==> src/rtl/prime_failover_ctrl.sv <==
// Dual-channel prime selector with debounced health, power-on-reset retries
// and per-channel lockout after repeated failures.
module prime_failover_ctrl #(
    parameter int unsigned STARTUP_TIMEOUT = 250000000,
    parameter int unsigned POR_CYCLES      = 50000000,
    parameter int unsigned STABLE_CYCLES   = 16,
    parameter int unsigned MAX_RETRIES     = 3
) (
    input  logic       clk,
    input  logic       reset_n,
    input  logic [1:0] health,
    input  logic       manual_swap,
    input  logic       clear_lockout,
    output logic [1:0] prime,
    output logic [1:0] por,
    output logic [1:0] lockout,
    output logic [1:0] retry_cnt0,
    output logic [1:0] retry_cnt1
);

    localparam int STW = $clog2(STARTUP_TIMEOUT + 1);
    localparam int PW  = $clog2(POR_CYCLES + 1);
    localparam int FW  = $clog2(STABLE_CYCLES + 1);

    localparam logic [STW-1:0] START_MAX = STW'(STARTUP_TIMEOUT);
    localparam logic [PW-1:0]  POR_LAST  = PW'(POR_CYCLES - 1);
    localparam logic [FW-1:0]  FILT_LAST = FW'(STABLE_CYCLES - 1);
    localparam logic [1:0]     RETRY_MAX = 2'(MAX_RETRIES);

    // The enum values double as the prime output encoding.
    typedef enum logic [1:0] {
        NO_PRIME = 2'b00,
        PRIME_A  = 2'b01,
        PRIME_B  = 2'b10
    } state_e;

    state_e                 state_q, state_d;
    logic [1:0]             fh_q, fhDly_q;
    logic [1:0][FW-1:0]     filtCnt_q;
    logic [STW-1:0]         startCnt_q;
    logic [1:0]             por_q, por_d;
    logic [1:0][PW-1:0]     porCnt_q, porCnt_d;
    logic [1:0]             lockout_q, lockout_d;
    logic [1:0][1:0]        retry_q, retry_d;
    logic [1:0][1:0]        retryBase;
    logic [1:0]             eligible;
    logic [1:0]             fail;
    logic                   toReached;

    assign toReached    = (startCnt_q == START_MAX);
    assign eligible     = fh_q & ~por_q & ~lockout_q;
    assign fail         = fhDly_q & ~fh_q & ~por_q & ~lockout_q;
    assign retryBase[0] = clear_lockout ? 2'b00 : retry_q[0];
    assign retryBase[1] = clear_lockout ? 2'b00 : retry_q[1];

    // Debounce raw health: fh follows health only after a sustained disagreement.
    always_ff @(posedge clk or negedge reset_n) begin
        if (!reset_n) begin
            fh_q      <= '0;
            fhDly_q   <= '0;
            filtCnt_q <= '0;
        end else begin
            fhDly_q <= fh_q;
            for (int i = 0; i < 2; i++) begin
                if (health[i] != fh_q[i]) begin
                    if (filtCnt_q[i] == FILT_LAST) begin
                        fh_q[i]      <= health[i];
                        filtCnt_q[i] <= '0;
                    end else begin
                        filtCnt_q[i] <= filtCnt_q[i] + 1'b1;
                    end
                end else begin
                    filtCnt_q[i] <= '0;
                end
            end
        end
    end

    // Startup counter saturates so channel B can eventually claim prime on its own.
    always_ff @(posedge clk or negedge reset_n) begin
        if (!reset_n) begin
            startCnt_q <= '0;
        end else if (!toReached) begin
            startCnt_q <= startCnt_q + 1'b1;
        end
    end

    // Per-channel restart bookkeeping: por pulse timing, retry counts, lockout.
    always_comb begin
        por_d     = por_q;
        porCnt_d  = porCnt_q;
        lockout_d = lockout_q;
        retry_d   = retry_q;
        for (int i = 0; i < 2; i++) begin
            retry_d[i] = retryBase[i];
            if (clear_lockout) begin
                lockout_d[i] = 1'b0;
            end
            if (por_q[i]) begin
                if (porCnt_q[i] == '0) begin
                    por_d[i] = 1'b0;
                end else begin
                    porCnt_d[i] = porCnt_q[i] - 1'b1;
                end
            end
            if (fail[i]) begin
                if (retryBase[i] < RETRY_MAX) begin
                    por_d[i]    = 1'b1;
                    porCnt_d[i] = POR_LAST;
                    retry_d[i]  = retryBase[i] + 2'd1;
                end else begin
                    lockout_d[i] = 1'b1;
                end
            end
        end
    end

    // Register the restart bookkeeping; reset aborts any pulse in flight.
    always_ff @(posedge clk or negedge reset_n) begin
        if (!reset_n) begin
            por_q     <= '0;
            porCnt_q  <= '0;
            lockout_q <= '0;
            retry_q   <= '0;
        end else begin
            por_q     <= por_d;
            porCnt_q  <= porCnt_d;
            lockout_q <= lockout_d;
            retry_q   <= retry_d;
        end
    end

    // Prime selection: A preferred from idle, failover on ineligibility, manual swap.
    always_comb begin
        state_d = state_q;
        unique case (state_q)
            NO_PRIME: begin
                if (eligible[0]) begin
                    state_d = PRIME_A;
                end else if (toReached && eligible[1]) begin
                    state_d = PRIME_B;
                end
            end
            PRIME_A: begin
                if (!eligible[0]) begin
                    state_d = eligible[1] ? PRIME_B : NO_PRIME;
                end else if (manual_swap && eligible[1]) begin
                    state_d = PRIME_B;
                end
            end
            PRIME_B: begin
                if (!eligible[1]) begin
                    state_d = eligible[0] ? PRIME_A : NO_PRIME;
                end else if (manual_swap && eligible[0]) begin
                    state_d = PRIME_A;
                end
            end
            default: state_d = NO_PRIME;
        endcase
    end

    // Prime state register.
    always_ff @(posedge clk or negedge reset_n) begin
        if (!reset_n) begin
            state_q <= NO_PRIME;
        end else begin
            state_q <= state_d;
        end
    end

    assign prime      = state_q;
    assign por        = por_q;
    assign lockout    = lockout_q;
    assign retry_cnt0 = retry_q[0];
    assign retry_cnt1 = retry_q[1];

endmodule

==> config.mk <==
export PLATFORM = asap7
export DESIGN_NAME = prime_failover_ctrl
export DESIGN_NICKNAME = d
export VERILOG_FILES = /design/src/rtl/prime_failover_ctrl.sv
export SDC_FILE = /design/constraint.sdc
export NUM_CORES = 1
export LEC_CHECK = 0
export BUFFER_PORTS_ARGS = -buffer_cell BUFx2_ASAP7_75t_R
export CORE_MARGIN = 1
export CORE_UTILIZATION = 50
export CORNER = BC
export CTS_BUF_LIST = BUFx8_ASAP7_75t_R
export DETAILED_ROUTE_END_ITERATION = 7
export PLACE_DENSITY = 0.71
export SLEW_MARGIN = 20
export SYNTH_ARGS = -nofsm -noshare
export SYNTH_HDL_FRONTEND = slang
export SYNTH_SLANG_ARGS = --single-unit
==> constraint.sdc <==
# times in ps, capacitances in fF
create_clock -name clk -period 210 [get_ports clk]
set_clock_uncertainty 5 [all_clocks]
set_input_delay 42 -clock clk [delete_from_list [all_inputs] [get_ports clk]]
set_output_delay 42 -clock clk [all_outputs]
set_load 3 [all_outputs]
==> out/qor.csv, run 1 <==
stage;metric;value;unit
outcome;status;finished, final reports clean;
yosys;Yosys reg bits;104;
die;DIE HEIGHT;14.7;µm
yosys;Synth top area share;49.2;%
grt;grt total ovfl;0;
power_and_ir_drop;Flop pwr share;45.3;%
cts;TritonCTS Buffers;9;
timing;achievable clock frequency;4780;MHz
setup_path;Setup crit end kind;flop;
yosys;largest family of logic cells by synthesized area;simple AND/OR/NAND/NOR gates;
yosys;Main synth FF type;DFFASRHQNx1;
yosys;count leader, synth;DFFASRHQNx1;
timing;Setup violations, final;0;
placed_design;post-DP HPWL;1030;µm
drt;drt total wl;1400;µm
grt;first-pass GRT wire length;2340;µm
die;# rows;46;
timing;Fin. Hold Viols;0;
drt;DR WL/cell;1.73;µm
cts;clock root cell;BUFx8;
setup_path;Buf/Inv on CP;0;
timing;Slew headroom;65.6;%
yosys;xor and xnor area share after synthesis;5.60;%
die;IO Count;16;
cts;CTS clk-pin slew, worst paths;16;ps
drt;Final ANT Viol Nets;0;
grt;vias in the first global route;5219;
final_layout;diodes inserted;0;
yosys;simple-gate portion of the synthesized area;27.3;%
cts;CTS H-Tree Depth;3;
yosys;FFs w/ async S/R, synth;100;%
final_layout;area growth from synthesis to layout;22.4;%
timing;TNS Setup;0;ps
drt;initial DRC count;123;
setup_path;crit-path leading delay family;simple AND/OR/NAND/NOR gates;
cts;clock sinks;104;
drt;via count;5476;
drt;DR pass1 iterations;4;
yosys;top cells by area, synth;DFFASRHQNx1 (49%), NAND2x1 (3.8%), XOR2x2 (3.8%);
yosys;Synth Area per Inst;0.155;µm²
setup_path;CP cell instances;OR4x2, OR3x2, OR3x2, OR4x1, XOR2x2;
die;Die X-Extent;14.7;µm
yosys;Cell variety after synth;34;
die;Core ar.;157;µm²
yosys;Yosys warning count;1;
grt;largest net degree at the start of global routing;59;
yosys;mapped cell area;80.2;µm²
die;die area;215;µm²
timing;fin crit share;99.6;%
setup_path;Startpoint Class;flop;
cts;worst-skew pair later-pin latency;45;ps
yosys;cell taking the most area after synthesis;DFFASRHQNx1;
drt;DRC Markers;0;
timing;Final min period;209;ps
cts;hold_buf cts;0;
yosys;adder-cell share of the synthesized area;0;%
cts;clk buf depth;2;
yosys;commonest cells in the netlist;DFFASRHQNx1 (104), INVx1 (42), NAND2x1 (35), AO21x1 (32), AND3x1 (31);
setup_path;Critical Path Max Stage Delay;44;ps
power_and_ir_drop;Power Dens Cells;11900;nW/µm²
power_and_ir_drop;worst vdd ir;5.52;mV
timing;Setup WS post-layout;0.918;ps
power_and_ir_drop;LEAKAGE;56.4;nW
setup_path;Crit-path slowest cell;DFFASRHQNx1;
power_and_ir_drop;Comb pwr share;8.9;%
power_and_ir_drop;Psw;0.369;mW
cts;CTS tree;built;
yosys;cell count after synthesis;516;
setup_path;CP max FO;7;
placed_design;dpl ws;-1.48;ps
final_layout;share of layout cells above drive strength 1;30.2;%
placed_design;GPL Wtd Cong;0.549;
yosys;complex-gate fraction of the synthesized area;13.8;%
setup_path;Critical Path RT;234;ps
power_and_ir_drop;sw frac;31.5;%
setup_path;most frequent CP cell;OR3x2;
grt;global-route usage over all layers;8.28;%
setup_path;crit path DAT;233;ps
timing;Final Max Slew Viols;0;
power_and_ir_drop;clock share of power;45.9;%
setup_path;Setup CP Type;reg2reg;
min_path;Min-Delay Path Class;in2async;
yosys;post-synthesis sequential area ratio;49.2;%
power_and_ir_drop;Internal;0.801;mW
final_layout;post-layout net count;716;
timing;slew of the pin with the lowest slew margin;110;ps
die;Starting Density;51.1;%
timing;RSZ-0062 raised after global routing;yes;
drt;Vias/cell;6.79;
flow_run;max-cap viol count;0;
placed_design;IO buf count;15;
[metrics by stage]
step / power, mW / cells / cell area, µm² / hold WS [ps] / util [%]
global route: 1.20 / 807 / 98.1 / 5.22 / 62.5
CTS: 1.18 / 802 / 97.7 / 6.12 / 62.2
finish: 1.17 / 807 / 98.1 / 4.30 / 62.5
global placement: 0.644 / 785 / 94.3 / 37.2 / 60.1
detailed placement: 0.646 / 785 / 94.3 / 36.7 / 60.1
floorplan: 0.610 / 619 / 84.9 / 20.1 / -
[worst paths after layout]
kind | slack (ps) | endpoint | cells past startpoint | startpoint
setup reg to reg | 0.9 | startCnt_q[26] | 5 | startCnt_q[2]
max in group asynchronous | 156 | porCnt_q[20] | 2 | reset_n
hold reg to reg | 38 | porCnt_q[22] | 1 | porCnt_q[22]
setup / recovery | 0.9 | startCnt_q[26] | 5 | startCnt_q[2]
min in group clk | 21 | fh_q[1] | 3 | health[1]
hold / removal | 4 | porCnt_q[42] | 2 | reset_n
[cell type report]
cell class	instances	area [µm²]
clock buffer	10	1.75
fill	787	58.8
timing repair buffer	96	8.70
tap	92	2.68
tie	104	4.55
inverter	42	1.84
multi-input combinational	353	37.7
clock inverter	6	1.49
sequential	104	39.4
[timing repair]
action | CTS | global route
pin swaps | 3 | 6
gates cloned | 0 | 0
resized for setup | 1 | 3
setup buffers | 1 | 5
endpoints found under the setup margin | 4 | 13
[registers in the layout, summed over array words and instances (netlist names)]
register    cells
fhDly_q         2
fh_q            2
filtCnt_q      10
lockout         2
por             2
porCnt_q       52
prime           2
retry_cnt0      2
retry_cnt1      2
startCnt_q     28
[layout by cell type, fill, tap and decap left out, types with 2 or more instances in the layout]
master,Yosys,routed
AND4x2,0,4
INVx1,42,42
OA211x2,5,5
CKINVDCx5p33,0,2
OAI21x1,21,21
OR3x1,28,27
OR5x1,4,4
XOR2x2,19,19
NOR2x1,17,17
TIEHIx1,1,104
NOR3x1,3,3
OR2x2,11,11
OR3x2,1,2
AND3x1,31,29
AOI211x1,4,4
AO221x1,5,5
BUFx2,10,15
AND4x1,29,25
BUFx8,0,10
OA21x2,20,20
AOI21x1,13,13
XNOR2x2,9,9
BUFx6f,3,9
AND5x1,7,7
NAND2x1,35,34
NAND3x1,8,8
AND2x2,26,26
AND3x4,1,2
OR4x1,19,19
DFFASRHQNx1,104,104
BUFx3,3,72
AO21x1,32,32
[layer usage]
layer / part of all wire, % / track usage (%) / wire [µm] / vias to the layer above
M2: 37 / 17.9 / 511 / 3132
M6: 0 / 0 / 0 / 0
M3: 56 / 18.4 / 776 / 216
M7: 0 / 0 / 0 / -
M5: 1.8 / 1.88 / 25 / 0
M1: - / - / - / 2104
M4: 6.1 / 1.97 / 85 / 24
[logic make-up after synthesis]
group	after synthesis
DFF	104
and+or+nand+nor	223
buffers and inverters	58
xor gates and xnor gates	28
other	1
AOI/OAI and AO/OA	102
[power groups by stage]
stage | clock (mW) | sequential, mW | combinational, mW
2_1_floorplan | 0 | 0.547 | 0.0633
3_3_place_gp | 0 | 0.543 | 0.101
3_5_place_dp | 0 | 0.543 | 0.103
4_1_cts | 0.545 | 0.530 | 0.103
5_1_grt | 0.564 | 0.531 | 0.109
6_report | 0.537 | 0.530 | 0.104
(Power assumes the default switching activity.)
==> inputs of run 2 (changes only) <==
- clock period: 210 -> 190 ps (I/O delays scaled with it)
==> out/qor.csv, run 2 (synthesized netlist as in run 1, its figures left out) <==
stage;metric;value;unit;change
outcome;status;complete, but fails checks;;
outcome;failing checks;setup timing;;
setup_path;Critical Path RT;213;ps;-21 ps
grt;largest net degree at the start of global routing;33;;-44%
drt;DR pass1 iterations;3;;-1
final_layout;post-layout net count;813;;+14%
cts;clk buf depth;2;;unchanged
setup_path;most frequent CP cell;OR3x2;;
final_layout;diodes inserted;0;;unchanged
drt;DR WL/cell;1.71;µm;-1.0%
final_layout;# fillers;749;;-4.8%
timing;Fin. Hold Viols;0;;unchanged
die;# rows;46;;unchanged
setup_path;Setup crit end kind;flop;;
placed_design;GPL Wtd Cong;0.543;;-1.0%
setup_path;Buf/Inv on CP;0;;unchanged
final_layout;commonest non-fill, non-tap cells in the layout;BUFx3 (151), DFFASRHQNx1 (104), TIEHIx1 (104);;
die;IO Count;16;;unchanged
final_layout;Non-Filler Instances;904;;+12%
drt;Final ANT Viol Nets;0;;unchanged
timing;Final min period;207;ps;-2.47 ps
timing;achievable clock frequency;4840;MHz;+1.2%
timing;RSZ-0062 raised after global routing;yes;;
grt;vias in the first global route;5626;;+7.8%
grt;global-route usage over all layers;9.11;%;+0.83 points
drt;initial DRC count;170;;+38%
die;Core ar.;157;µm²;unchanged
timing;fin crit share;109;%;+9.2 points
final_layout;final core occ;69.0;%;+6.5 points
final_layout;top flop regs;porCnt_q: 52 flops, startCnt_q: 28 flops, filtCnt_q: 10 flops;;
final_layout;area growth from synthesis to layout;35.1;%;
setup_path;crit-path leading delay family;simple AND/OR/NAND/NOR gates;;
placed_design;dpl ws;-17.6;ps;-16.1 ps
power_and_ir_drop;Tot Pwr;1.28;mW;+9.0%
drt;Vias/cell;6.68;;-1.6%
die;Die X-Extent;14.7;µm;unchanged
final_layout;share of layout cells above drive strength 1;41.4;%;+11 points
final_layout;area of the multi-input gates;39.2;µm²;+3.9%
cts;CTS clk-pin slew, worst paths;15;ps;about the same
final_layout;max reg flops;52;;unchanged
drt;via count;6035;;+10%
final_layout;commonest non-fill, non-tap cell in the layout;BUFx3;;
grt;first-pass GRT wire length;2570;µm;+10%
flow_run;max-cap viol count;0;;unchanged
cts;clock sinks;104;;unchanged
setup_path;Crit-path slowest cell;DFFASRHQNx1;;
power_and_ir_drop;worst vdd ir;5.57;mV;+0.95%
timing;Setup WS post-layout;-16.6;ps;-17.5 ps
placed_design;placed cells;840;;+7.0%
grt;grt total ovfl;0;;unchanged
timing;hold slack;9.21;ps;+4.91 ps
setup_path;Setup CP Type;reg2reg;;
final_layout;FF+latch area;39.4;µm²;unchanged
cts;worst-skew pair later-pin latency;42;ps;-2 ps
min_path;Min-Delay Path Class;in2async;;
die;Starting Density;51.1;%;unchanged
cts;TritonCTS Buffers;9;;unchanged
die;die area;215;µm²;unchanged
cts;CTS H-Tree Depth;3;;unchanged
placed_design;post-DP HPWL;1110;µm;+7.8%
setup_path;CP cell instances;OR4x2, OR3x2, OR3x2, OR4x1, XOR2x2;;
die;DIE HEIGHT;14.7;µm;unchanged
timing;Final Max Slew Viols;0;;unchanged
setup_path;CP max FO;6;;-1
timing;Setup violations, final;61;;+61
setup_path;crit path DAT;230;ps;-3 ps
power_and_ir_drop;LEAKAGE;71.7;nW;+27%
placed_design;IO buf count;15;;unchanged
drt;DRC Markers;0;;unchanged
cts;clock root cell;BUFx8;;
setup_path;Startpoint Class;flop;;
power_and_ir_drop;Power Dens Cells;11800;nW/µm²;-1.2%
final_layout;Largest Register;porCnt_q;;
timing;slew of the pin with the lowest slew margin;78.9;ps;-31.2 ps
setup_path;Critical Path Max Stage Delay;44;ps;about the same
drt;drt total wl;1550;µm;+11%
cts;CTS tree;built;;
timing;Slew headroom;75.3;%;+9.8 points
-- run 2: cell count changes in the layout (fill, tap and decap cells not counted), moves of 4 or more --
cell and change:
NAND2x1 -5, NAND2x2 +5, BUFx6f +16, BUFx3 +79, INVx2 +4, AND3x1 -5
-- run 2: per-stage QoR --
step                      instance area [µm²]  TNS [ps]
after CTS                                 106      -287
after global routing                      108      -656
after detailed placement                 99.6      -397
after floorplan                          85.6     -1053
after global placement                   99.6      -311
final                                     108      -398
-- run 2: worst reg2reg max path, stage delays in order, from the launching register on --
cell and delay, ps:
DFFASRHQNx1 44, OR4x2 34, OR3x2 29, OR3x2 31
OR4x1 27, XOR2x2 24
-- run 2: cell type report --
| cell class | count | share of cell area, % |
|---|---|---|
| clock inverter | 6 | 0.659 |
| clock buffer | 10 | 1.62 |
| inverter | 42 | 1.74 |
| tap | 92 | 2.48 |
| multi-input combinational | 353 | 36.2 |
| timing repair buffer | 193 | 16.7 |
| sequential | 104 | 36.4 |
| tie | 104 | 4.20 |
-- run 2: what timing repair did --
action                                  in CTS  in global routing
endpoints found under the setup margin      61                 64
hold buffers                                 1                  0
pin swaps                                   48                 35
hold endpoints to repair                     4                  0
setup buffers                               31                 18
gates resized for setup                     20                 24
-- run 2: power by group --
group          switching [mW]  total, mW  internal [mW]
combinational          0.0737      0.131         0.0571
sequential             0.0146      0.584          0.570
clock                   0.303      0.561          0.258
-- run 2: path summary, 6_finish.rpt --
check / end / depth (start not counted) / start / slack (ps)
min reg2reg: fhDly_q[1] / 1 / fh_q[1] / 36
min in group clk: lockout[0] / 3 / clear_lockout / 17
min: porCnt_q[44] / 2 / reset_n / 9
max: startCnt_q[26] / 5 / startCnt_q[3] / -17
max in group asynchronous: porCnt_q[22] / 3 / reset_n / 106
max reg2reg: startCnt_q[26] / 5 / startCnt_q[3] / -17
-- run 2: per-layer routing --
| layer | vias up | global-route usage [%] | wire length [µm] |
|---|---|---|---|
| M7 | - | 0 | 0 |
| M3 | 301 | 19.8 | 840 |
| M6 | 0 | 0 | 0 |
| M2 | 3414 | 20.7 | 573 |
| M5 | 0 | 1.92 | 24 |
| M4 | 24 | 1.77 | 112 |
| M1 | 2296 | - | - |
==> inputs of run 3 (changes only) <==
--- a/constraint.sdc
+++ b/constraint.sdc
@@ -5,2 +5,2 @@
 set_output_delay 38 -clock clk [all_outputs]
-set_load 3 [all_outputs]
+set_load 1 [all_outputs]
==> out/qor.csv, run 3 (synthesized netlist as in run 1, its figures left out) <==
stage;metric;value;unit;change
power_and_ir_drop;sw frac;32.1;%;+1.5 points
die;Starting Density;51.1;%;unchanged
timing;Final Max Slew Viols;0;;unchanged
die;# rows;46;;unchanged
timing;TNS Setup;-429;ps;-31.6 ps
final_layout;max reg flops;52;;unchanged
final_layout;top flop regs;porCnt_q: 52 flops, startCnt_q: 28 flops, filtCnt_q: 10 flops;;
timing;Final min period;208;ps;+1.61 ps
timing;Slew headroom;72.1;%;-3.3 points
power_and_ir_drop;Internal;0.871;mW;-1.5%
setup_path;RR Endpoint;startCnt_q[26];;
grt;grt total ovfl;0;;unchanged
cts;clk buf depth;2;;unchanged
flow_run;max-cap viol count;0;;unchanged
setup_path;Setup CP Type;reg2reg;;
cts;CTS H-Tree Depth;3;;unchanged
cts;CTS tree;built;;
grt;largest net degree at the start of global routing;29;;-12%
die;die area;215;µm²;unchanged
final_layout;share of layout cells above drive strength 1;39.7;%;-1.6 points
power_and_ir_drop;clock share of power;44.5;%;+0.6 points
outcome;status;complete, but fails checks;;
timing;slew of the pin with the lowest slew margin;89.4;ps;+10.5 ps
power_and_ir_drop;Comb pwr share;10.0;%;-0.3 points
final_layout;commonest non-fill, non-tap cells in the layout;BUFx3 (139), DFFASRHQNx1 (104), TIEHIx1 (104);;
grt;vias in the first global route;5665;;+0.69%
timing;Setup violations, final;61;;unchanged
setup_path;worst reg2reg path depth;5;;unchanged
placed_design;dpl ws;-20.7;ps;-3.14 ps
final_layout;diodes inserted;0;;unchanged
die;IO Count;16;;unchanged
grt;global-route usage over all layers;9.09;%;-0.018 points
setup_path;CP max FO;7;;+1
setup_path;crit path DAT;232;ps;+2 ps
power_and_ir_drop;worst vdd ir;5.25;mV;-5.8%
drt;M3 routed WL;833;µm;-0.83%
timing;achievable clock frequency;4800;MHz;-0.77%
drt;drt total wl;1560;µm;+0.32%
placed_design;GPL Wtd Cong;0.561;;+3.4%
timing;fin crit share;110;%;+0.85 points
setup_path;Worst R2R Setup Slack;-18;ps;-2 ps
drt;DR pass1 iterations;4;;+1
min_path;Min-Delay Path Class;in2async;;
drt;via count;5892;;-2.4%
power_and_ir_drop;LEAKAGE;68.8;nW;-4.1%
timing;RSZ-0062 raised after global routing;yes;;
cts;clock sinks;104;;unchanged
die;Core ar.;157;µm²;unchanged
die;Die X-Extent;14.7;µm;unchanged
cts;CTS clk-pin slew, worst paths;16;ps;about the same
final_layout;area growth from synthesis to layout;33.1;%;
placed_design;post-DP HPWL;1150;µm;+4.0%
setup_path;Startpoint Class;flop;;
drt;DRC Markers;0;;unchanged
drt;initial DRC count;149;;-12%
timing;Fin. Hold Viols;0;;unchanged
power_and_ir_drop;Tot Pwr;1.28;mW;+0.59%
final_layout;post-layout net count;796;;-2.1%
outcome;failing checks;setup timing;;
cts;TritonCTS Buffers;9;;unchanged
drt;DR WL/cell;1.75;µm;+2.2%
placed_design;IO buf count;15;;unchanged
drt;M4 routed WL;123;µm;+9.8%
power_and_ir_drop;Flop pwr share;45.5;%;-0.3 points
grt;first-pass GRT wire length;2550;µm;-0.78%
setup_path;Setup crit end kind;flop;;
cts;worst-skew pair later-pin latency;44;ps;+2 ps
cts;clock root cell;BUFx8;;
die;DIE HEIGHT;14.7;µm;unchanged
power_and_ir_drop;Power Dens Cells;12000;nW/µm²;+2.1%
setup_path;reg2reg start;startCnt_q[0];;
drt;Vias/cell;6.64;;-0.50%
drt;wl on M2;575;µm;+0.35%
drt;Final ANT Viol Nets;0;;unchanged
power_and_ir_drop;Psw;0.412;mW;+5.4%
final_layout;final core occ;68.0;%;-1.0 points
setup_path;Critical Path RT;214;ps;about the same
timing;Setup WS post-layout;-18.2;ps;-1.61 ps
final_layout;Largest Register;porCnt_q;;
final_layout;commonest non-fill, non-tap cell in the layout;BUFx3;;
run 3: per-stage QoR:
stage | area, µm² | hold slack, ps | std cells
3_5_place_dp | 99.9 | 35.9 | 837
5_1_grt | 107 | 10.4 | 887
6_report | 107 | 10.9 | 887
4_1_cts | 105 | 11.3 | 875
3_3_place_gp | 99.9 | 36.1 | 837
2_1_floorplan | 85.7 | 16.1 | 619
run 3: worst max-delay path by stage:
stage	from	endpoint	slack, ps	cells past startpoint
finish	startCnt_q[0]	startCnt_q[26]	-18	5
global route	startCnt_q[0]	startCnt_q[26]	-21	5
CTS	startCnt_q[0]	startCnt_q[16]	-17	6
detailed placement	startCnt_q[2]	startCnt_q[26]	-21	5
global placement	startCnt_q[0]	startCnt_q[26]	-18	5
floorplan	startCnt_q[0]	startCnt_q[26]	-46	6
run 3: power by group through the flow:
stage | Sequential (mW) | Clock, mW | Combinational (mW)
floorplan | 0.605 | 0 | 0.0695
CTS | 0.585 | 0.575 | 0.126
global route | 0.585 | 0.600 | 0.135
detailed placement | 0.599 | 0 | 0.119
finish | 0.584 | 0.571 | 0.128
global placement | 0.599 | 0 | 0.117
run 3: layout make-up:
type	instances	area, µm²
fillers	768	50.2
well taps	92	2.68
clock buffers	9	1.57
clock inverters	7	1.15
inverters	42	1.87
repair buffers	176	16.4
flip-flops and latches	104	39.4
tie cells	104	4.55
multi-input cells	353	39.1
run 3: critical path, stage by stage (launching register included):
cell and delay, ps:
DFFASRHQNx1 44, OR4x2 35, OR3x2 27, OR3x2 31, OR4x1 28, XOR2x2 24
run 3: metal layers:
layer  share of wire, %  track usage (%)
M2                   37             20.3
M5                  1.4             1.86
M4                  7.9             2.27
M6                    0                0
M3                   54             19.8
M7                    0                0
run 3: timing repair:
action / in CTS / in global routing
gates cloned: 0 / 2
setup buffers: 21 / 13
pin swaps: 50 / 38
resized for setup: 12 / 18
setup endpoints to repair: 64 / 69
hold buffers: 1 / 0
endpoints found under the hold margin: 1 / 0
